==> config.mk <==
export PLATFORM = asap7
export DESIGN_NAME = fetch_prefetch_queue_flat
export DESIGN_NICKNAME = d
export VERILOG_FILES = /design/src/rtl/fetch_prefetch_queue_if.sv /design/src/rtl/fetch_prefetch_queue.sv /design/src/flat_wrapper.sv
export SDC_FILE = /design/constraint.sdc
export NUM_CORES = 1
export LEC_CHECK = 0
export ABC_AREA = 1
export ABC_CLOCK_PERIOD_IN_PS = 390
export CORE_UTILIZATION = 57
export CORNER = TC
export CTS_CLUSTER_DIAMETER = 20
export DETAILED_ROUTE_END_ITERATION = 8
export DONT_BUFFER_PORTS = 1
export PLACE_DENSITY = 0.76
export SLEW_MARGIN = 30
export SYNTH_ARGS = -nofsm -noshare
export SYNTH_HDL_FRONTEND = slang
export SYNTH_SLANG_ARGS = --single-unit
export TNS_END_PERCENT = 10
==> constraint.sdc <==
# times in ps, capacitances in fF
create_clock -name clk -period 390 [get_ports clk]
set_clock_uncertainty 10 [all_clocks]
set_input_delay 78 -clock clk [delete_from_list [all_inputs] [get_ports clk]]
set_output_delay 78 -clock clk [all_outputs]
set_load 1 [all_outputs]
==> src/rtl/fetch_prefetch_queue_if.sv <==
// Fetch-unit bundle: redirect/control inputs, instruction-memory port and decode handshake.
interface fetch_prefetch_queue_if #(
    parameter int unsigned DEPTH  = 4,
    parameter int unsigned ADDR_W = 32,
    parameter int unsigned DATA_W = 32
);
    localparam int unsigned CNT_W = $clog2(DEPTH + 1);

    logic              fetch_en;
    logic              redirect_valid;
    logic [ADDR_W-1:0] redirect_pc;
    logic              imem_req_valid;
    logic [ADDR_W-1:0] imem_addr;
    logic [DATA_W-1:0] imem_rdata;
    logic              dec_valid;
    logic              dec_ready;
    logic [DATA_W-1:0] dec_instr;
    logic [ADDR_W-1:0] dec_pc;
    logic [ADDR_W-1:0] dec_pc_plus4;
    logic [CNT_W-1:0]  q_count;

    // Fetch unit side
    modport master (
        input  fetch_en, redirect_valid, redirect_pc, imem_rdata, dec_ready,
        output imem_req_valid, imem_addr, dec_valid, dec_instr, dec_pc, dec_pc_plus4, q_count
    );

    // Core / memory side
    modport slave (
        output fetch_en, redirect_valid, redirect_pc, imem_rdata, dec_ready,
        input  imem_req_valid, imem_addr, dec_valid, dec_instr, dec_pc, dec_pc_plus4, q_count
    );
endinterface

==> src/rtl/fetch_prefetch_queue.sv <==
// Fetch front end: issues word reads, queues returned instructions for decode, flushes on redirect.
// Optional FETCH_PERF_CNT_EN adds saturating flush/stall counters.
module fetch_prefetch_queue #(
    parameter int unsigned       DEPTH    = 4,
    parameter int unsigned       ADDR_W   = 32,
    parameter int unsigned       DATA_W   = 32,
    parameter logic [ADDR_W-1:0] RESET_PC = '0
) (
    input logic clk,
    input logic rst,
    fetch_prefetch_queue_if.master bus
`ifdef FETCH_PERF_CNT_EN
    ,
    output logic [31:0] perf_flush_cnt,
    output logic [31:0] perf_stall_cnt
`endif
);
    localparam int unsigned PTR_W = $clog2(DEPTH);
    localparam int unsigned CNT_W = $clog2(DEPTH + 1);

    localparam logic [1:0] BOOT  = 2'd0;
    localparam logic [1:0] RUN   = 2'd1;
    localparam logic [1:0] PAUSE = 2'd2;

    logic [1:0]        state, stateNext;
    logic [ADDR_W-1:0] fetchPc, inflightPc;
    logic              inflight;
    logic [DATA_W-1:0] qInstr [DEPTH];
    logic [ADDR_W-1:0] qPc    [DEPTH];
    logic [PTR_W-1:0]  wrPtr, rdPtr;
    logic [CNT_W-1:0]  count;
    logic [DATA_W-1:0] holdInstr;
    logic [ADDR_W-1:0] holdPc, holdPcPlus4;

    logic              creditOk, reqValid, headValid, push, pop, flush;
    logic [DATA_W-1:0] headInstr;
    logic [ADDR_W-1:0] headPc;

    always_ff @(posedge clk or negedge rst) begin
        if (!rst) state <= BOOT;
        else      state <= stateNext;
    end

    // Next state, request decision and queue handshake
    always_comb begin
        stateNext = state;
        creditOk  = 1'b0;
        reqValid  = 1'b0;
        headValid = 1'b0;
        push      = 1'b0;
        pop       = 1'b0;
        flush     = 1'b0;
        headInstr = qInstr[rdPtr];
        headPc    = qPc[rdPtr];

        flush     = bus.redirect_valid;
        creditOk  = ((CNT_W+1)'(count) + (CNT_W+1)'(inflight)) < (CNT_W+1)'(DEPTH);
        reqValid  = (state == RUN) && creditOk && !flush;
        headValid = (count != '0);
        pop       = headValid && bus.dec_ready;
        push      = inflight && !flush;

        case (state)
            BOOT:    stateNext = bus.fetch_en ? RUN : PAUSE;
            RUN:     if (!bus.fetch_en) stateNext = PAUSE;
            PAUSE:   if (bus.fetch_en) stateNext = RUN;
            default: stateNext = BOOT;
        endcase
    end

    // Fetch PC, in-flight tracking, queue pointers and occupancy
    always_ff @(posedge clk or negedge rst) begin
        if (!rst) begin
            fetchPc    <= RESET_PC;
            inflight   <= 1'b0;
            inflightPc <= '0;
            wrPtr      <= '0;
            rdPtr      <= '0;
            count      <= '0;
        end else begin
            inflight <= reqValid;
            if (reqValid) inflightPc <= fetchPc;
            if (flush) begin
                fetchPc <= bus.redirect_pc & ~ADDR_W'(3);
                wrPtr   <= '0;
                rdPtr   <= '0;
                count   <= '0;
            end else begin
                if (reqValid) fetchPc <= fetchPc + ADDR_W'(4);
                if (push)     wrPtr   <= wrPtr + PTR_W'(1);
                if (pop)      rdPtr   <= rdPtr + PTR_W'(1);
                if (push && !pop)      count <= count + CNT_W'(1);
                else if (pop && !push) count <= count - CNT_W'(1);
            end
        end
    end

    always_ff @(posedge clk) begin
        if (push) begin
            qInstr[wrPtr] <= bus.imem_rdata;
            qPc[wrPtr]    <= inflightPc;
        end
    end

    // Last presented head, shown while the queue is empty
    always_ff @(posedge clk or negedge rst) begin
        if (!rst) begin
            holdInstr   <= '0;
            holdPc      <= '0;
            holdPcPlus4 <= '0;
        end else if (headValid) begin
            holdInstr   <= headInstr;
            holdPc      <= headPc;
            holdPcPlus4 <= headPc + ADDR_W'(4);
        end
    end

    assign bus.imem_req_valid = reqValid;
    assign bus.imem_addr      = reqValid ? fetchPc : '0;
    assign bus.dec_valid      = headValid;
    assign bus.dec_instr      = headValid ? headInstr : holdInstr;
    assign bus.dec_pc         = headValid ? headPc : holdPc;
    assign bus.dec_pc_plus4   = headValid ? headPc + ADDR_W'(4) : holdPcPlus4;
    assign bus.q_count        = count;

`ifdef FETCH_PERF_CNT_EN
    always_ff @(posedge clk or negedge rst) begin
        if (!rst) begin
            perf_flush_cnt <= '0;
            perf_stall_cnt <= '0;
        end else begin
            if (flush && (perf_flush_cnt != '1))
                perf_flush_cnt <= perf_flush_cnt + 32'd1;
            if (headValid && !bus.dec_ready && (perf_stall_cnt != '1))
                perf_stall_cnt <= perf_stall_cnt + 32'd1;
        end
    end
`endif

endmodule

==> src/flat_wrapper.sv <==
// flat-port wrapper written by rule: the top's interface ports become plain ports
module fetch_prefetch_queue_flat 
#(
    parameter int unsigned       DEPTH    = 4,
    parameter int unsigned       ADDR_W   = 32,
    parameter int unsigned       DATA_W   = 32,
    parameter logic [ADDR_W-1:0] RESET_PC = '0
)
  (clk, rst, bus_fetch_en, bus_redirect_valid, bus_redirect_pc, bus_imem_rdata, bus_dec_ready, bus_imem_req_valid, bus_imem_addr, bus_dec_valid, bus_dec_instr, bus_dec_pc, bus_dec_pc_plus4, bus_q_count);
  fetch_prefetch_queue_if #(.DEPTH(DEPTH), .ADDR_W(ADDR_W), .DATA_W(DATA_W)) bus_i ();
  input logic clk;
  input logic rst;
  input wire logic [$bits(bus_i.fetch_en)-1:0] bus_fetch_en;
  input wire logic [$bits(bus_i.redirect_valid)-1:0] bus_redirect_valid;
  input wire logic [$bits(bus_i.redirect_pc)-1:0] bus_redirect_pc;
  input wire logic [$bits(bus_i.imem_rdata)-1:0] bus_imem_rdata;
  input wire logic [$bits(bus_i.dec_ready)-1:0] bus_dec_ready;
  output wire logic [$bits(bus_i.imem_req_valid)-1:0] bus_imem_req_valid;
  output wire logic [$bits(bus_i.imem_addr)-1:0] bus_imem_addr;
  output wire logic [$bits(bus_i.dec_valid)-1:0] bus_dec_valid;
  output wire logic [$bits(bus_i.dec_instr)-1:0] bus_dec_instr;
  output wire logic [$bits(bus_i.dec_pc)-1:0] bus_dec_pc;
  output wire logic [$bits(bus_i.dec_pc_plus4)-1:0] bus_dec_pc_plus4;
  output wire logic [$bits(bus_i.q_count)-1:0] bus_q_count;
  assign bus_i.fetch_en = bus_fetch_en;
  assign bus_i.redirect_valid = bus_redirect_valid;
  assign bus_i.redirect_pc = bus_redirect_pc;
  assign bus_i.imem_rdata = bus_imem_rdata;
  assign bus_i.dec_ready = bus_dec_ready;
  assign bus_imem_req_valid = bus_i.imem_req_valid;
  assign bus_imem_addr = bus_i.imem_addr;
  assign bus_dec_valid = bus_i.dec_valid;
  assign bus_dec_instr = bus_i.dec_instr;
  assign bus_dec_pc = bus_i.dec_pc;
  assign bus_dec_pc_plus4 = bus_i.dec_pc_plus4;
  assign bus_q_count = bus_i.q_count;
  fetch_prefetch_queue #(.DEPTH(DEPTH), .ADDR_W(ADDR_W), .DATA_W(DATA_W), .RESET_PC(RESET_PC)) u_core (.clk(clk), .rst(rst), .bus(bus_i));
endmodule
==> metrics, run 1 <==
status=complete, but fails checks; failing checks=negative setup slack; Clock Latency Late Sink=99 ps; cell chain of the critical path=BUFx6f, INVx8, BUFx12f, NOR2x1, NOR2x1, NOR2x2, NAND2x2, NOR2x1, NAND2x2, OAI21x1, INVx1, OAI21x1, NAND2x1; Port Buffers=0; DRT M2 WL=2.263 mm; placed instance count=2,521; Std-Cell Rows=83; core area=508.3 um^2; WP buf/inv=4; maxcap violations=0; worst slack at placement=-37.31 ps; Yosys cell types=36; Post-Syn Area=294.4 um^2; Final Hold Viols=0; startpoint types=register; placement-stage cell area=313.1 um^2; RSZ-0062 raised after global routing=yes; via count=20.04k; M4 wire length=790 um; biggest area consumer among synthesized cells=DFFHQNx1; Die Height=24.73 um; final setup vio count=127; ant diodes=0; DRT antenna net count=0; H-tree depth=1; IO Count=202; Congestion Overflow GR=0; critical setup path kind=reg -> out; Pre-Repair DR Iteration Count=4; largest net degree at the start of global routing=167; CP max-delay cell=DFFASRHQNx1; P_leak=274.8 nW; wirelength, routed=6.130 mm; Yosys reg bits=414; Max Buffers Root-to-Sink=3; share of layout cells above drive strength 1=22.92%; count leader, synth=AO21x1; HPWL after DPL=4.110 mm; fin worst setup slack=-136.1 ps; top routing layer in use=M5; fin crit share=134.9%; Seq/Total Area, Yosys=45.94%; CTS sink cnt=414; Nets=2,627; fin area=340.6 um^2; first-pass GRT wire length=9.544 mm; top post-synthesis cells by area=DFFHQNx1 (25%), DFFASRHQNx1 (21%), AO21x1 (14%); post-synth top area share=24.57%; VDD IR max=0.007135 V; clock transition at the registers of the reported paths=18 ps; vias per inst=7.315; Yosys warning total=1; PD cells=17,440 nW/um^2; Post-synth top flop=DFFHQNx1; fmax=1901 MHz; Area Growth Syn to Fin=15.72%; cell count after synthesis=2,134; worst-path fanout max=7; number of fill cells=2,464; slowest stage delay, CP=65 ps; worst-margin pin slew=233.6 ps; Critical Path RT=302 ps; fraction of registers with async set/reset=40.10%; Die X=24.73 um; die area=611.3 um^2; CP Capture Type=primary output; Non-Filler Instances=2,740; wire per inst=2.237 um; CTS buffer count=23; minimum clock period=526.1 ps; worst hold path type=in -> reg; syn_area_per_cell=0.1379 um^2; Initial DRC Count=376; Starting Density=57.92%; Top delay family on crit path=simple AND/OR/NAND/NOR gates; DR WL M3=2.935 mm; GRT Total Usage=11.83%; most used cell, CP=NOR2x1; top cells by count, synth=AO21x1 (480), NOR2x1 (463), DFFHQNx1 (248); Placer Congestion=0.5770; drc violations=0; vias in the first global route=18.23k; clk root buf=BUFx8; CTS tree=built; Final Max Tran Viols=0; fin util=67.02%; worst relative slew slack=26.99%; CP Data Arrival Time=438 ps
-- kinds of logic after synthesis --
family                   count (synthesis)  synth area share, %
AO/OA/AOI/OAI                          726                24.34
other                                    2              0.02972
adder cells (fa/ha/maj)                  1              0.06934
flip-flops                             414                45.94
XOR/XNOR                                21                1.144
buffers and inverters                  264                5.968
AND/OR/NAND/NOR                        706                22.50
-- metal layers --
| metal | track usage [%] | vias up |
|---|---|---|
| M7 | 0 | - |
| M6 | 0 | 0 |
| M5 | 1.624 | 0 |
| M4 | 3.646 | 122 |
| M3 | 23.70 | 1337 |
| M2 | 29.01 | 10900 |
| M1 | - | 7681 |
-- flip-flops by register name (all words and copies together) (netlist names) --
signal,cells
u_core.qPc,120
u_core.wrPtr,2
u_core.inflight,1
u_core.holdInstr,32
u_core.bus.q_count,3
u_core.holdPc,32
u_core.holdPcPlus4,32
u_core.fetchPc,30
u_core.inflightPc,30
u_core.rdPtr,2
u_core.state,2
u_core.qInstr,128
-- layout by cell type (no fill, tap or decap), types with 22 or more instances in the layout --
cell type / instances
DFFHQNx1: 248
NAND2x1: 72
DFFASRHQNx1: 166
TIEHIx1: 166
NOR2x1: 450
NOR2x2: 49
OA21x2: 27
AND3x1: 26
OAI22x1: 23
BUFx6f: 31
INVx1: 123
AO21x1: 479
NAND2x2: 23
AOI21x1: 33
BUFx3: 166
BUFx16f: 22
AND2x2: 50
OAI21x1: 129
BUFx2: 157
-- tightest hold or removal path, delay by kind of cell --
kind / cells / cell delay [ps]
buffers and inverters: 2 / 36
AOI/OAI and AO/OA: 2 / 15
-- where the power goes --
group / switching [mW] / leakage [nW] / internal (mW)
registers: 0.230 / 82.8 / 1.87
logic: 1.58 / 177 / 1.30
clock network: 0.452 / 15.2 / 0.502
-- through the flow --
| stage | power (mW) | hold WS [ps] | TNS [ps] |
|---|---|---|---|
| after floorplan | 4.230 | 45.00 | -34.85 |
| after detailed placement | 4.844 | 47.40 | -1199 |
| final | 5.941 | 5.196 | -9754 |
| after CTS | 5.932 | 1.866 | -9526 |
| after global routing | 6.134 | 0.9710 | -11324 |
| after global placement | 4.809 | 47.11 | -1124 |
-- what timing repair did --
item / in CTS / in global routing
gates cloned: 3 / 0
pin swaps: 51 / 27
setup buffers: 15 / 1
hold endpoints to repair: 333 / 45
hold buffers: 152 / 2
endpoints found under the setup margin: 127 / 129
-- final timing paths --
check                                     start                     end  slack [ps]  depth (start not counted)
max in group asynchronous                   rst         u_core.rdPtr[1]         242                          5
min reg2reg                u_core.holdInstr[10]    u_core.holdInstr[10]          47                          1
max reg2reg                     u_core.rdPtr[0]  u_core.holdPcPlus4[29]          12                         13
max                             u_core.rdPtr[0]    bus_dec_pc_plus4[29]        -136                         13
min                          bus_redirect_valid      u_core.fetchPc[29]           5                          4
min in group asynchronous                   rst   u_core.holdPcPlus4[0]          21                          4
-- final cells by class --
class                           instances  area (um^2)  area share (%)
Clock buffer                           35        9.113           2.675
Clock inverter                          7        1.006          0.2953
Inverter                              128        5.832           1.712
Multi-Input combinational cell       1454        142.5           41.85
Sequential cell                       414        135.2           39.70
Tap cell                              166        4.841           1.421
Tie cell                              168        7.348           2.157
Timing Repair Buffer                  367        34.61           10.16
Timing Repair inverter                  1      0.08748         0.02568
Note: power is estimated with default switching activity, not from simulation.
==> run 2, diff against run 1 <==
--- a/config.mk
+++ b/config.mk
@@ -7,11 +7,11 @@
 export LEC_CHECK = 0
 export ABC_AREA = 1
 export ABC_CLOCK_PERIOD_IN_PS = 390
-export CORE_UTILIZATION = 57
+export BUFFER_PORTS_ARGS = -buffer_cell BUFx3_ASAP7_75t_R
+export CORE_UTILIZATION = 54
 export CORNER = TC
 export CTS_CLUSTER_DIAMETER = 20
 export DETAILED_ROUTE_END_ITERATION = 8
-export DONT_BUFFER_PORTS = 1
 export PLACE_DENSITY = 0.76
 export SLEW_MARGIN = 30
 export SYNTH_ARGS = -nofsm -noshare
==> run 2 against run 1 <==
  * Non-clock buffer count increased by 101
  * Global-route usage decreased by 0.39 points
  * First-iteration DRC count increased by 27%
  * Largest cell class unchanged
  * The flow still finishes with violations (negative setup slack)
  * Via count increased by 1.4%
  * Worst setup slack got worse by 13 ps
  * Sequential power about the same
  * Register-to-register slack got worse by 4 ps
  * Final cell count increased by 3.9%
  * Clock-buffer cell count increased by 1
  * Critical path type unchanged
  * Sequential cell count unchanged
  * Die area increased by 5.1%
  * Sequential share of layout area decreased by 1.4 points
==> metrics, run 2 (synthesized netlist as in run 1, its figures left out) <==
GRT Total Usage=11.45%; DRT antenna net count=0; vias per inst=7.136; CTS tree=built; worst-path fanout max=13; P_leak=293.6 nW; Clock Latency Late Sink=100 ps; combinational fraction of design power=52.1%; Nets=2,728; reg2reg setup slack=8 ps; Placer Congestion=0.5749; largest net degree at the start of global routing=66; worst hold path type=in -> reg; Min-Delay Path Depth=3; Max Buffers Root-to-Sink=3; RSZ-0062 raised after global routing=yes; ant diodes=0; hold_ws=3.917 ps; max reg flops=128; Die Height=25.35 um; top flop regs=u_core.qInstr: 128 flops, u_core.qPc: 120 flops; worst slack at placement=-60.26 ps; reg2reg start=u_core.rdPtr[0]; worst relative slew slack=33.48%; wirelength, routed=6.163 mm; min-delay src=bus_imem_rdata[3]; M4 Usage GRT=2.257%; Congestion Overflow GR=0; GR peak layer=M2; Std-Cell Rows=86; fin worst setup slack=-149.5 ps; CTS sink cnt=414; Starting Density=54.47%; Pre-Repair DR Iteration Count=4; Initial DRC Count=479; CP Data Arrival Time=451 ps; hold endpoint=u_core.qInstr[0][3]; most used cell, CP=NOR2x1; share of layout cells above drive strength 1=26.35%; failing checks=negative setup slack; grt M2 use=28.57%; CP Capture Type=primary output; cell chain of the critical path=BUFx6f, INVx8, BUFx12f, NOR2x1, NOR2x1, NOR2x2, NAND2x1, NOR2x1, NAND2x2, OAI21x1, INVx1, OAI21x1, NAND2x1, BUFx3; Final Max Tran Viols=0; via count=20.32k; H-tree depth=1; IO Count=202; WP buf/inv=5; startpoint types=register; Port Buffers=197; CP max-delay cell=DFFASRHQNx1; first-pass GRT wire length=9.728 mm; Worst R2R End=u_core.holdPcPlus4[25]; maxcap violations=0; wire per inst=2.164 um; fin area=353.1 um^2; internal power=4.038 mW; clk root buf=BUFx8; Critical Path RT=302 ps; HPWL after DPL=4.369 mm; core area=540.4 um^2; CTS buffer count=24; commonest non-fill, non-tap cell in the layout=AO21x1; PD cells=18,100 nW/um^2; Final Hold Viols=0; Reg power frac=32.9%; worst-margin pin slew=212.9 ps; critical setup path kind=reg -> out; slowest stage delay, CP=62 ps; final setup vio count=125; Top delay family on crit path=simple AND/OR/NAND/NOR gates; GR Layer Usage M3=23.41%; VDD IR max=0.005365 V; commonest cells after routing, fill and taps aside=AO21x1 (480), NOR2x1 (441), BUFx3 (355); net load switching power=2.355 mW; sw frac=36.84%; fin crit share=138.3%; fmax=1854 MHz; Die X=25.35 um; status=complete, but fails checks; clock transition at the registers of the reported paths=22 ps; minimum clock period=539.5 ps; Clk pwr share=15.0%; vias in the first global route=18.82k; Top reg by flops=u_core.qInstr; die area=642.5 um^2; drc violations=0; Area Growth Syn to Fin=19.97%; placement-stage cell area=331.8 um^2; cells on worst reg2reg path=14
[run 2: per-stage QoR]
| step | util (%) | instances | total power [mW] | TNS (ps) |
|---|---|---|---|---|
| after floorplan | - | 2300 | 4.230 | -34.85 |
| after global placement | 61.40 | 2730 | 5.268 | -1955 |
| after detailed placement | 61.40 | 2730 | 5.305 | -2128 |
| after CTS | 65.16 | 2843 | 6.389 | -9758 |
| after global routing | 65.35 | 2848 | 6.608 | -11984 |
| final | 65.35 | 2848 | 6.394 | -10340 |
[run 2: layout make-up]
class | instances | area, um^2
multi-input cells | 1454 | 143.3
well taps | 172 | 5.016
fillers | 2763 | 187.3
tie cells | 168 | 7.348
repair buffers | 468 | 45.93
clock buffers | 36 | 9.142
clock inverters | 8 | 1.327
inverters | 128 | 5.847
flip-flops and latches | 414 | 135.2
[run 2: worst min-delay path, stage by stage]
cell and delay (ps):
BUFx2 15, BUFx3 18, AO21x1 20
[run 2: timing repair]
| item | CTS | global route |
|---|---|---|
| setup buffers | 16 | 3 |
| pin swaps | 70 | 43 |
| gates cloned | 3 | 0 |
| endpoints found under the setup margin | 128 | 128 |
| endpoints found under the hold margin | 191 | 2 |
| gates resized for setup | 87 | 11 |
| hold buffers | 50 | 2 |
[run 2: worst max path at each step]
stage	from	endpoint	slack, ps	cells after the start
after floorplan	u_core.rdPtr[1]	bus_dec_pc_plus4[21]	-7	12
after global placement	u_core.rdPtr[0]	bus_dec_pc_plus4[29]	-54	13
after detailed placement	u_core.rdPtr[0]	bus_dec_pc_plus4[29]	-60	13
after CTS	u_core.rdPtr[0]	bus_dec_pc_plus4[11]	-143	14
after global routing	u_core.rdPtr[0]	bus_dec_pc_plus4[29]	-164	14
final	u_core.rdPtr[0]	bus_dec_pc_plus4[29]	-149	14
[run 2: routing by layer]
layer	wire length (um)	up-vias
M1	-	7884
M2	2420	11120
M3	3018	1188
M4	598	133
M5	125	0
M6	0	0
M7	0	-
[run 2: power by group through the flow]
stage               registers, mW  logic, mW  clock network [mW]
finish                       2.10       3.33               0.959
global route                 2.12       3.48                1.00
CTS                          2.11       3.32               0.967
detailed placement           2.14       3.16                   0
global placement             2.13       3.13                   0
floorplan                    2.12       2.11                   0
